File: src/rtl/mcsr_file.sv
// Machine-mode CSR file: trap/interrupt state, local interrupt lines, selectable mtvec mode.
// Define MCSR_COUNTERS_EN to implement mcycle/minstret/mcountinhibit; otherwise those indices read 0.
module mcsr_file #(
    parameter int NLINT = 4,
    parameter int CNT_W = 64
) (
    input  logic             clk,
    input  logic             cpurst,
    input  logic             csr_wr_en,
    input  logic [11:0]      csr_wr_idx,
    input  logic [31:0]      csr_wr_data,
    input  logic [11:0]      csr_rd_idx,
    output logic [31:0]      csr_rd_data,
    output logic             csr_rd_ill,
    input  logic             exp_valid,
    input  logic [4:0]       exp_cause,
    input  logic [31:0]      exp_pc,
    input  logic [31:0]      exp_tval,
    input  logic             mret,
    input  logic             instr_ret,
    input  logic             irq_ms,
    input  logic             irq_mt,
    input  logic             irq_me,
    input  logic [NLINT-1:0] irq_local,
    output logic             int_req,
    input  logic             int_ack,
    input  logic [31:0]      int_pc,
    output logic [31:0]      trap_vec,
    output logic [31:0]      mepc_o,
    output logic             mstatus_mie
);

    localparam logic [31:0] LOCAL_MASK = ((32'h1 << NLINT) - 32'h1) << 16;
    localparam logic [31:0] MIE_MASK   = 32'h0000_0888 | LOCAL_MASK;

    logic        mie_bit;
    logic        mpie_bit;
    logic [31:0] mie_q;
    logic [29:0] mtvec_base;
    logic        mtvec_mode;
    logic [31:0] mscratch_q;
    logic [30:0] mepc_q;
    logic [31:0] mcause_q;
    logic [31:0] mtval_q;

    logic [31:0] mip_val;
    logic [31:0] pending;
    logic [4:0]  int_cause;
    logic        take_int;
    logic        wr_ok;

    always_comb begin
        mip_val = '0;
        mip_val[3]  = irq_ms;
        mip_val[7]  = irq_mt;
        mip_val[11] = irq_me;
        mip_val[16 +: NLINT] = irq_local;
    end

    assign pending = mip_val & mie_q;
    assign int_req = (pending != 32'h0) && mie_bit;

    // Lowest priority assigned first so higher-priority sources override it.
    always_comb begin
        int_cause = 5'd0;
        for (int i = 0; i < NLINT; i++) begin
            if (pending[16 + i]) int_cause = 5'(16 + i);
        end
        if (pending[7])  int_cause = 5'd7;
        if (pending[3])  int_cause = 5'd3;
        if (pending[11]) int_cause = 5'd11;
    end

    assign take_int = int_ack && int_req;
    assign wr_ok    = csr_wr_en && !take_int && !exp_valid && !mret;

    // Vectored offset applies only when an interrupt, not an exception, is the trap being taken.
    always_comb begin
        trap_vec = {mtvec_base, 2'b00};
        if (mtvec_mode && int_req && (int_ack || !exp_valid))
            trap_vec = {mtvec_base, 2'b00} + {25'b0, int_cause, 2'b00};
    end

    assign mepc_o      = {mepc_q, 1'b0};
    assign mstatus_mie = mie_bit;

    always_ff @(posedge clk or posedge cpurst) begin
        if (cpurst) begin
            mie_bit    <= 1'b0;
            mpie_bit   <= 1'b0;
            mie_q      <= '0;
            mtvec_base <= '0;
            mtvec_mode <= 1'b0;
            mscratch_q <= '0;
            mepc_q     <= '0;
            mcause_q   <= '0;
            mtval_q    <= '0;
        end else if (take_int) begin
            mpie_bit <= mie_bit;
            mie_bit  <= 1'b0;
            mepc_q   <= int_pc[31:1];
            mcause_q <= {1'b1, 26'b0, int_cause};
            mtval_q  <= '0;
        end else if (exp_valid) begin
            mpie_bit <= mie_bit;
            mie_bit  <= 1'b0;
            mepc_q   <= exp_pc[31:1];
            mcause_q <= {27'b0, exp_cause};
            mtval_q  <= exp_tval;
        end else if (mret) begin
            mie_bit  <= mpie_bit;
            mpie_bit <= 1'b1;
        end else if (wr_ok) begin
            case (csr_wr_idx)
                12'h300: begin
                    mie_bit  <= csr_wr_data[3];
                    mpie_bit <= csr_wr_data[7];
                end
                12'h304: mie_q <= csr_wr_data & MIE_MASK;
                12'h305: begin
                    mtvec_base <= csr_wr_data[31:2];
                    mtvec_mode <= csr_wr_data[0];
                end
                12'h340: mscratch_q <= csr_wr_data;
                12'h341: mepc_q     <= csr_wr_data[31:1];
                12'h342: mcause_q   <= csr_wr_data;
                12'h343: mtval_q    <= csr_wr_data;
                default: ;
            endcase
        end
    end

`ifdef MCSR_COUNTERS_EN
    logic [CNT_W-1:0] mcycle_q;
    logic [CNT_W-1:0] minstret_q;
    logic             inh_cy;
    logic             inh_ir;
    logic [63:0]      mcycle_ext;
    logic [63:0]      minstret_ext;

    assign mcycle_ext   = 64'(mcycle_q);
    assign minstret_ext = 64'(minstret_q);

    // A write to either half owns the counter for that cycle, so no increment.
    always_ff @(posedge clk or posedge cpurst) begin
        if (cpurst) begin
            mcycle_q   <= '0;
            minstret_q <= '0;
            inh_cy     <= 1'b0;
            inh_ir     <= 1'b0;
        end else begin
            if (wr_ok && csr_wr_idx == 12'h320) begin
                inh_cy <= csr_wr_data[0];
                inh_ir <= csr_wr_data[2];
            end
            if (wr_ok && csr_wr_idx == 12'hB00)
                mcycle_q <= {mcycle_q[CNT_W-1:32], csr_wr_data};
            else if (wr_ok && csr_wr_idx == 12'hB80)
                mcycle_q <= CNT_W'({csr_wr_data, mcycle_q[31:0]});
            else if (!inh_cy)
                mcycle_q <= mcycle_q + CNT_W'(1);
            if (wr_ok && csr_wr_idx == 12'hB02)
                minstret_q <= {minstret_q[CNT_W-1:32], csr_wr_data};
            else if (wr_ok && csr_wr_idx == 12'hB82)
                minstret_q <= CNT_W'({csr_wr_data, minstret_q[31:0]});
            else if (instr_ret && !inh_ir)
                minstret_q <= minstret_q + CNT_W'(1);
        end
    end
`else
    logic unused_counter_inputs;
    assign unused_counter_inputs = instr_ret;
`endif

    always_comb begin
        csr_rd_data = '0;
        csr_rd_ill  = 1'b0;
        case (csr_rd_idx)
            12'h300: csr_rd_data = {19'b0, 2'b11, 3'b0, mpie_bit, 3'b0, mie_bit, 3'b0};
            12'h301: csr_rd_data = '0;
            12'h304: csr_rd_data = mie_q;
            12'h305: csr_rd_data = {mtvec_base, 1'b0, mtvec_mode};
            12'h340: csr_rd_data = mscratch_q;
            12'h341: csr_rd_data = {mepc_q, 1'b0};
            12'h342: csr_rd_data = mcause_q;
            12'h343: csr_rd_data = mtval_q;
            12'h344: csr_rd_data = mip_val;
            12'hF11, 12'hF12, 12'hF13, 12'hF14: csr_rd_data = '0;
`ifdef MCSR_COUNTERS_EN
            12'h320: csr_rd_data = {29'b0, inh_ir, 1'b0, inh_cy};
            12'hB00: csr_rd_data = mcycle_ext[31:0];
            12'hB80: csr_rd_data = mcycle_ext[63:32];
            12'hB02: csr_rd_data = minstret_ext[31:0];
            12'hB82: csr_rd_data = minstret_ext[63:32];
`else
            12'h320, 12'hB00, 12'hB80, 12'hB02, 12'hB82: csr_rd_data = '0;
`endif
            default: csr_rd_ill = 1'b1;
        endcase
    end

endmodule

File: config.mk
export PLATFORM = ihp-sg13g2
export DESIGN_NAME = mcsr_file
export DESIGN_NICKNAME = d
export VERILOG_FILES = /design/src/rtl/mcsr_file.sv
export SDC_FILE = /design/constraint.sdc
export NUM_CORES = 1
export LEC_CHECK = 0
export ABC_AREA = 1
export BUFFER_PORTS_ARGS = -buffer_cell sg13g2_buf_2
export CAP_MARGIN = 20
export CORE_ASPECT_RATIO = 0.9
export CORE_UTILIZATION = 44
export DETAILED_ROUTE_END_ITERATION = 8
export PLACE_DENSITY_LB_ADDON = 0.15
export SKIP_CTS_REPAIR_TIMING = 1
export SLEW_MARGIN = 10
export SYNTH_ARGS = -nofsm -noshare
export SYNTH_HDL_FRONTEND = slang
export SYNTH_SLANG_ARGS = --single-unit
File: constraint.sdc
create_clock -name clk -period 6.55 [get_ports clk]
set_input_delay 0.9825 -clock clk [delete_from_list [all_inputs] [get_ports clk]]
set_output_delay 0.9825 -clock clk [all_outputs]
set_load 0.05 [all_outputs]
==> results of run 1 <==
-- worst max-delay path by stage --
stage | slack (ps) | startpoint | end
2_1_floorplan | 2520 | cpurst | mcause_q[0]$_DFFE_PP0P_
3_3_place_gp | 2000 | irq_me | trap_vec[26]
3_5_place_dp | 1930 | irq_me | trap_vec[28]
4_1_cts | 1920 | irq_me | trap_vec[28]
5_1_grt | 1670 | irq_me | trap_vec[28]
6_report | 1960 | irq_me | trap_vec[28]
-- cells in the mapped netlist, drive strengths merged --
cell type	count
a21o	1
a21oi	82
a221oi	38
a22oi	65
and2	2
and3	3
buf	79
dfrbpq	167
inv	83
mux2	3
nand2	271
nand2b	5
nand3	23
nand4	34
nor2	118
nor2b	16
nor3	15
nor4	3
o21ai	111
tielo	1
xnor2	15
xor2	7
-- power by group through the flow --
stage	sequential (mW)	combinational (mW)	clock [mW]
2_1_floorplan	1.51	0.0762	0
3_3_place_gp	1.47	0.193	0
3_5_place_dp	1.47	0.196	0
4_1_cts	1.46	0.196	1.08
5_1_grt	1.46	0.214	1.12
6_report	1.46	0.197	1.07
-- worst max-delay path: stages --
cell     delay, ps
buf_2           70
nand2_2         90
nand2_2         60
nor2b_2         50
nand3_1        140
nor2_2          70
o21ai_1        170
nand2_2        100
nand2_2         40
nand2_2         60
nand2_2         40
nand4_1        300
nor3_2         330
nand4_1        380
nor3_2         320
nand4_1        160
nand2_1         80
buf_2          150
-- final cells by class --
type	count	share of cell area, %
Multi-Input combinational cell	812	35.2
Inverter	83	2.18
Sequential cell	167	39.4
Timing Repair Buffer	382	15.7
Tie cell	3	0.105
Clock buffer	49	7.25
Clock inverter	7	0.184
-- stage by stage --
stage | setup slack (ps) | power (mW) | util (%) | instances | instance area, sq um
after global placement | 2000 | 1.66 | 51.9 | 1447 | 19200
after global routing | 1670 | 2.80 | 56.1 | 1503 | 20800
after floorplan | 2520 | 1.58 | - | 1144 | 16600
after detailed placement | 1930 | 1.66 | 51.9 | 1447 | 19200
after CTS | 1920 | 2.73 | 56.1 | 1503 | 20800
final | 1960 | 2.72 | 56.1 | 1503 | 20800
-- state kept, by name (all words and copies together), names as in the netlist --
register and cells:
mcause_q 32, mepc_q 31, mie_q 7, mpie_bit 1, mscratch_q 32, mstatus_mie 1, mtval_q 32, mtvec_base 30
mtvec_mode 1
-- layer usage --
layer | wire [microns] | GRT usage (%)
Metal3 | 22300 | 19.8
Metal5 | 0 | 0
Metal2 | 23500 | 27.6
Metal4 | 1260 | 0.0673
-- kinds of logic after synthesis --
| group | count (synthesis) | synth area share (%) |
|---|---|---|
| and+or+nand+nor | 490 | 23.6 |
| AOI/OAI and AO/OA | 297 | 18.2 |
| DFF | 167 | 49.4 |
| buffers and inverters | 162 | 6.48 |
| xor gates and xnor gates | 22 | 1.93 |
| muxes | 3 | 0.328 |
| other | 1 | 0.0438 |
==> run summary, run 1 <==
Tapcells: 0
clock power share: 39.3%
Peak Freq: 218 MHz
pwr dens: 131 nW/um^2
Routed WL: 47100 microns
unique cell type count in the Yosys netlist: 29
per-cell routed wire length: 31.3 microns
startpoint types: primary input
WS Path Type: primary input to output port
#FFs+latches synth: 167
final setup TNS: 0 ps
share of layout cells above drive strength 1: 22.3%
Slew @ Worst Pin: 484 ps
Critical Path RT: 5570 ps
commonest non-fill, non-tap cell in the layout: buf_2
Reg-to-Reg Start: mie_q[17]$_DFFE_PP0P_
Die Height: 219 microns
Final ANT Viol Nets: 0
die width: 240 microns
row count: 48
MaxCap Viol Count: 0
sequential area share after synthesis: 49.4%
clock-pin slew on the worst setup and hold paths: 20 ps
final clock skew: 12.0 ps
worst hold path type: register to register
Total GRT Usage: 11.7%
worst skew pair latency: 370 ps
core area: 37000 sq um
Detail Placement HPWL: 37700 microns
Worst VDD drop: 0.00278 V
sequential power share: 53.5%
pin count of the biggest net entering global routing: 17
failing checks: max-fanout violations
RD Place Congestion: 0.564
RSZ-0062 raised after global routing: no
ratio of final minimum period to clock period: 70.1%
Switching Share: 18.1%
Comb power frac: 7.2%
most frequent cells in the layout: buf_2, nand2_1, dfrbpq_1, buf_1, nor2_1
CP endpoint kind: output port
drc violations: 0
initial antenna violation count: 0
WHS: 287 ps
Area Overhead vs Synth: 25.2%
drt initial violations: 548
min-delay src: mscratch_q[23]$_DFFE_PP0P_
Mapped Avg Cell Area: 14.5 sq um
TritonCTS clock tree: built
r2r setup slk: 3510 ps
RR Endpoint: mtval_q[21]$_DFFE_PP0P_
Int Pwr: 2.23 mW
Pleak: 1120 nW
FILL cells: 2178
hold-critical path depth: 2
Via density: 6.18
number of I/O pins: 270
CTS Sinks: 167
vias after detailed routing: 9295
WP data arrival: 3610 ps
switching pwr: 0.494 mW
vias in the first global route: 9517
status: complete, but fails checks
top cell type's share of synthesized area: 49.4%
DRT Pass-1 Iters: 5
Post-Syn Area: 16600 sq um
hold endpoint: mscratch_q[23]$_DFFE_PP0P_
die area: 52500 sq um
Multi-input gate area: 7310 sq um
clock root cell: buf_8
H-tree depth: 5
Synth Warn #: 1
slew margin rel.: 80.7%
global-route wire length before repair: 69500 microns
leading area contributor after synthesis: dfrbpq_1
CP max FO: 6
Bufs on Longest Clock Path: 3
Initial Util: 44.8%
pins over their fanout limit: 1
ant diodes: 0
setup violators final: 0
layout net count: 1669
synth top area cells: dfrbpq_1, nand2_1, o21ai_1
max-slew violations: 0
port buffer count: 263
Final Critical Period: 4590 ps
final number of hold-violating endpoints: 0
Reg area: 8180 sq um
CTS Buf Count: 49
total global routing overflow: 0
Post-Synthesis Cells: 1142
R2R depth: 20
Note: power is estimated with default switching activity, not from simulation.
==> run 2: changes to the inputs <==
clock period = 4.1 ns   (was 6.55 ns; I/O delays follow)
==> run 2 against run 1 <==
The flow still finishes with violations (max-fanout violations). Total power grew 60%. First-iteration DRC count grew 9.5%. Setup slack lost 1600 ps. Die area is the same. Global-route usage grew 0.094 points.
==> run summary, run 2 (synthesis gave the netlist of run 1 again) <==
Tapcells: 0 (unchanged)
CP max FO: 6 (unchanged)
per-cell routed wire length: 31.2 microns (-0.34%)
Bufs on Longest Clock Path: 3 (unchanged)
worst hold path type: register to register
failing checks: max-fanout violations
global-route wire length before repair: 69800 microns (+0.39%)
top flop regs: mcause_q: 32 flops, mscratch_q: 32 flops, mtval_q: 32 flops
WP data arrival: 3130 ps (-480 ps)
status: complete, but fails checks
Area Overhead vs Synth: 25.4%
Final Critical Period: 3740 ps
die width: 240 microns (unchanged)
setup violators final: 0 (unchanged)
share of layout cells above drive strength 1: 22.4% (+0.074 points)
Total GRT Usage: 11.8% (+0.094 points)
CP endpoint kind: output port
pwr dens: 210 nW/um^2 (+60%)
core area: 37000 sq um (unchanged)
Non-Filler Cell Area, Final: 20800 sq um (+0.16%)
Die Height: 219 microns (unchanged)
Pleak: 1130 nW (+0.72%)
TritonCTS clock tree: built
Via density: 6.22 (+0.59%)
initial antenna violation count: 0 (unchanged)
RR Endpoint: mepc_q[29]$_DFFE_PP0P_
Slew @ Worst Pin: 534 ps (+50.4 ps)
Initial Util: 44.8% (unchanged)
total global routing overflow: 0 (unchanged)
drc violations: 0 (unchanged)
final clock skew: 9.24 ps (-2.80 ps)
slowest CP cell: nand4_1
port buffer count: 263 (unchanged)
Metal2 WL: 23200 microns (-1.1%)
layout net count: 1673 (+0.24%)
commonest non-fill, non-tap cell in the layout: buf_2
MaxCap Viol Count: 0 (unchanged)
RD Place Congestion: 0.564 (-0.14%)
H-tree depth: 5 (unchanged)
Final ANT Viol Nets: 0 (unchanged)
WHS: 286 ps (-0.733 ps)
final number of hold-violating endpoints: 0 (unchanged)
pin count of the biggest net entering global routing: 17 (unchanged)
Worst VDD drop: 0.00837 V (+200%)
dpl ws: 353 ps (-1580 ps)
clock root cell: buf_8
vias in the first global route: 9527 (+0.11%)
Routed WL: 47100 microns (about the same)
Metal3 WL: 22600 microns (+1.1%)
DRT Pass-1 Iters: 4 (-1)
R2R depth: 17 (-15%)
slowest cell delay on critical path: 360 ps (-20 ps)
r2r setup slk: 1510 ps (-2000 ps)
clock-pin slew on the worst setup and hold paths: 30 ps (about the same)
CTS Buf Count: 49 (unchanged)
pins over their fanout limit: 1 (unchanged)
dpl cell area: 19200 sq um (+0.17%)
most used cell, CP: nand2_2
CTS Sinks: 167 (unchanged)
worst setup margin: 357 ps (-1600 ps)
Critical Path RT: 3480 ps (-2090 ps)
slew margin rel.: 78.7% (-2.0 points)
worst skew pair latency: 380 ps (about the same)
number of I/O pins: 270 (unchanged)
RSZ-0062 raised after global routing: no
max-slew violations: 0 (unchanged)
worst setup path endpoint: trap_vec[30]
Reg-to-Reg Start: mie_q[18]$_DFFE_PP0P_
vias after detailed routing: 9375 (+0.86%)
die area: 52500 sq um (unchanged)
beginning of the critical path: irq_me
Metal4 WL: 1230 microns (-2.7%)
final setup TNS: 0 ps (unchanged)
ratio of final minimum period to clock period: 91.3%
sequence of cells on the critical path: buf_2, nand2_2, nand2_2, nor2b_2, nand3_1, nand2_2, o21ai_1, nand2_2, nand2_2, nand2_2, nand2_2, nand4_1, nor3_2, nand4_1, nor3_2, nand4_1, nand2_1, buf_2
most frequent cells in the layout: buf_2, nand2_1, dfrbpq_1, buf_1, nor2_1
ant diodes: 0 (unchanged)
startpoint types: primary input
WS Path Type: primary input to output port
Detail Placement HPWL: 37500 microns (-0.58%)
Peak Freq: 267 MHz
row count: 48 (unchanged)
drt initial violations: 600 (+9.5%)
-- run 2: cell count changes in the layout (fill, tap and decap cells not counted) --
| cell | change |
|---|---|
| buf_2 | +2 |
| buf_1 | +2 |
-- run 2: critical path, delay by kind of cell --
family	cells	cell delay, ps
AOI/OAI and AO/OA	1	170
buffers and inverters	2	230
and+or+nand+nor	15	2090
-- run 2: area by class of cell --
class | count | area [sq um]
multi-input cells | 812 | 7310
clock inverters | 7 | 38.1
tie cells | 3 | 21.8
repair buffers | 386 | 3280
clock buffers | 49 | 1500
flip-flops and latches | 167 | 8180
fillers | 2128 | 16200
inverters | 83 | 452
-- run 2: worst min path at each step --
stage,to,start,cells after the start,slack [ps]
3_5_place_dp,mcause_q[18]$_DFFE_PP0P_,mcause_q[18]$_DFFE_PP0P_,2,280
2_1_floorplan,mcause_q[11]$_DFFE_PP0P_,mcause_q[11]$_DFFE_PP0P_,2,270
4_1_cts,mcause_q[6]$_DFFE_PP0P_,mcause_q[6]$_DFFE_PP0P_,2,290
3_3_place_gp,mcause_q[30]$_DFFE_PP0P_,mcause_q[30]$_DFFE_PP0P_,2,280
6_report,mcause_q[18]$_DFFE_PP0P_,mcause_q[18]$_DFFE_PP0P_,2,290
5_1_grt,mcause_q[23]$_DFFE_PP0P_,mcause_q[23]$_DFFE_PP0P_,2,300
-- run 2: where the power goes --
group          switching (mW)  internal (mW)
Clock                   0.563           1.16
Combinational           0.204          0.110
Sequential             0.0364           2.29
-- run 2: per-layer routing --
metal	share of wire, %	GRT usage [%]	vias up
Metal1	-	-	4763
Metal2	49	27.8	4401
Metal3	48	20.1	209
Metal4	2.6	0	2
Metal5	0.013	0	-
-- run 2: metrics by stage --
| step | utilization [%] | instances | power [mW] |
|---|---|---|---|
| detailed placement | 52.0 | 1451 | 2.66 |
| CTS | 56.2 | 1507 | 4.37 |
| global placement | 52.0 | 1451 | 2.65 |
| finish | 56.2 | 1507 | 4.37 |
| floorplan | - | 1144 | 2.53 |
| global route | 56.2 | 1507 | 4.48 |
==> run 3: changes to the inputs <==
ABC_AREA = 0   (was 1)
==> run 3 against run 2 <==
The flow still finishes with violations (max-fanout violations). Clock power barely moved. Final area increased by 3.5%. Highest routed layer is now Metal4. Non-clock buffer count rose by 4.
==> run summary, run 3 <==
status: complete, but fails checks
failing checks: max-fanout violations
sequential area share after synthesis: 46.8% (-2.5 points)
share of layout cells above drive strength 1: 22.5% (+0.12 points)
top cell type's share of synthesized area: 46.8% (-2.5 points)
WHS: 291 ps (+4.99 ps)
FILL cells: 2141 (+0.61%)
global-route wire length before repair: 69900 microns (+0.14%)
Post-Synthesis Cells: 1066 (-6.7%)
Pleak: 1210 nW (+7.4%)
Initial Util: 45.1% (+0.28 points)
total global routing overflow: 0 (unchanged)
Synth Warn #: 1 (unchanged)
pins over their fanout limit: 1 (unchanged)
Final Critical Period: 3450 ps (-289 ps)
Slew @ Worst Pin: 908 ps (+374 ps)
ant diodes: 0 (unchanged)
Via density: 6.26 (+0.66%)
final setup TNS: 0 ps (unchanged)
TritonCTS clock tree: built
count leader, synth: nand2_1
vias after detailed routing: 8886 (-5.2%)
DRT Pass-1 Iters: 4 (unchanged)
die width: 245 microns (+2.3%)
vias in the first global route: 9269 (-2.7%)
Metal4 WL: 1020 microns (-17%)
row count: 49 (+2.1%)
most frequent cells in the layout: buf_2, nand2_1, dfrbpq_1, buf_1, mux2_1
Post-Route Utilization: 55.5% (-0.65 points)
Post-Syn Area: 17500 sq um (+5.4%)
final clock skew: 12.5 ps (+3.24 ps)
Metal3 WL: 23000 microns (+2.0%)
Total GRT Usage: 11.2% (-0.57 points)
commonest non-fill, non-tap cell in the layout: buf_2
drc violations: 0 (unchanged)
leading area contributor after synthesis: dfrbpq_1
CTS Sinks: 167 (unchanged)
proportion of synthesized area in mux cells: 11.3% (+11 points)
Area Overhead vs Synth: 23.2%
CP endpoint kind: output port
drt initial violations: 420 (-30%)
startpoint types: primary input
Routed WL: 47500 microns (+0.92%)
worst skew pair latency: 370 ps (about the same)
clock root cell: buf_8
top flop regs: mcause_q: 32 flops, mscratch_q: 32 flops, mtval_q: 32 flops
Mapped Avg Cell Area: 16.4 sq um (+13%)
commonest cells in the netlist: nand2_1, dfrbpq_1, mux2_1
RD Place Congestion: 0.572 (+1.4%)
WS Path Type: primary input to output port
MaxCap Viol Count: 0 (unchanged)
ratio of final minimum period to clock period: 84.2% (-7.1 points)
die area: 54900 sq um (+4.6%)
slew margin rel.: 63.8% (-15 points)
Tapcells: 0 (unchanged)
Critical Path RT: 3480 ps (about the same)
Peak Freq: 290 MHz (+8.4%)
core area: 38800 sq um (+4.7%)
pwr dens: 202 nW/um^2 (-3.7%)
per-cell routed wire length: 33.5 microns (+7.2%)
Worst VDD drop: 0.00551 V (-34%)
CTS Buf Count: 49 (unchanged)
largest family of logic cells by synthesized area: simple AND/OR/NAND/NOR gates
Non-Filler Cell Area, Final: 21500 sq um (+3.5%)
synth top area cells: dfrbpq_1, mux2_1, nand2_1
XOR/XNOR Fraction of Synth Area: 2.66% (+0.73 points)
#FFs+latches synth: 167 (unchanged)
Simple-Gate Fraction of Synth Area: 17.8% (-5.8 points)
compound-cell area share of the yosys netlist: 16.3% (-2.0 points)
Final ANT Viol Nets: 0 (unchanged)
unique cell type count in the Yosys netlist: 32 (+10%)
RSZ-0062 raised after global routing: no
number of I/O pins: 270 (unchanged)
Reg area: 8180 sq um (unchanged)
Bufs on Longest Clock Path: 3 (unchanged)
Post-synth top flop: dfrbpq_1
CP max FO: 8 (+2)
worst hold path type: register to register
Metal2 WL: 23400 microns (+0.86%)
clock-pin slew on the worst setup and hold paths: 20 ps (about the same)
pin count of the biggest net entering global routing: 17 (unchanged)
final number of hold-violating endpoints: 0 (unchanged)
Multi-input gate area: 8400 sq um (+15%)
H-tree depth: 5 (unchanged)
WP data arrival: 2840 ps (-290 ps)
setup violators final: 0 (unchanged)
Die Height: 224 microns (+2.2%)
max-slew violations: 0 (unchanged)
Detail Placement HPWL: 38800 microns (+3.3%)
initial antenna violation count: 0 (unchanged)
port buffer count: 263 (unchanged)
layout net count: 1585 (-5.3%)
dpl cell area: 20000 sq um (+3.8%)
## run 3: changes by cell type in the layout (fill, tap and decap cells not counted), sizes merged, moves of 32 or more
cell,change
a221oi,-34
mux2,+106
nand2,-94
o21ai,-34
a21o,+32
inv,-70
nor2,-105
## run 3: area by class of cell
class                      instances  area share, %
multi-input combinational        790           39.0
sequential                       167           38.0
clock buffer                      49           6.99
timing repair buffer             390           15.4
clock inverter                     7          0.177
inverter                          13          0.329
tie                                3          0.101
## run 3: power by group
| group | switching (mW) | internal [mW] | total, mW |
|---|---|---|---|
| Sequential | 0.0328 | 2.28 | 2.31 |
| Combinational | 0.199 | 0.132 | 0.332 |
| Clock | 0.545 | 1.16 | 1.71 |
## run 3: cell families (layout without fill, tap and decap cells)
kind of cell | Yosys count | in the layout
muxes | 109 | 109
other | 1 | 3
and+or+nand+nor | 365 | 365
buffers and inverters | 108 | 459
DFF | 167 | 167
AOI/OAI and AO/OA | 284 | 284
xor gates and xnor gates | 32 | 32
## run 3: metal layers
metal   up-vias  track usage, %  share of wire, %
Metal5        -               0                 0
Metal4        0          0.0790               2.1
Metal3      155            19.5                48
Metal2     4139            25.8                49
Metal1     4592               -                 -
## run 3: per-stage QoR
step	power [mW]	cells	setup WS (ps)
after detailed placement	2.66	1363	712
final	4.35	1419	646
after floorplan	2.53	1068	437
after CTS	4.36	1419	699
after global placement	2.66	1363	733
after global routing	4.47	1419	494
## run 3: final timing paths
check,startpoint,to,slack (ps),cells after the start
max,irq_me,trap_vec[28],650,10
min,mcause_q[2]$_DFFE_PP0P_,mcause_q[2]$_DFFE_PP0P_,290,2
max reg2reg,mie_q[11]$_DFFE_PP0P_,mepc_q[10]$_DFFE_PP0P_,1280,11
min reg2reg,mcause_q[2]$_DFFE_PP0P_,mcause_q[2]$_DFFE_PP0P_,290,2
max in group asynchronous,cpurst,mscratch_q[0]$_DFFE_PP0P_,2520,6
min in group asynchronous,cpurst,mepc_q[20]$_DFFE_PP0P_,590,2
## run 3: critical path, cell delays in order
cell and delay [ps]:
buf_2 70, a22oi_1 230, nand3_1 320, a221oi_1 360, nand2b_1 140, nand3_1 410, buf_1 260, nand4_1 110
xnor2_1 130, buf_2 190
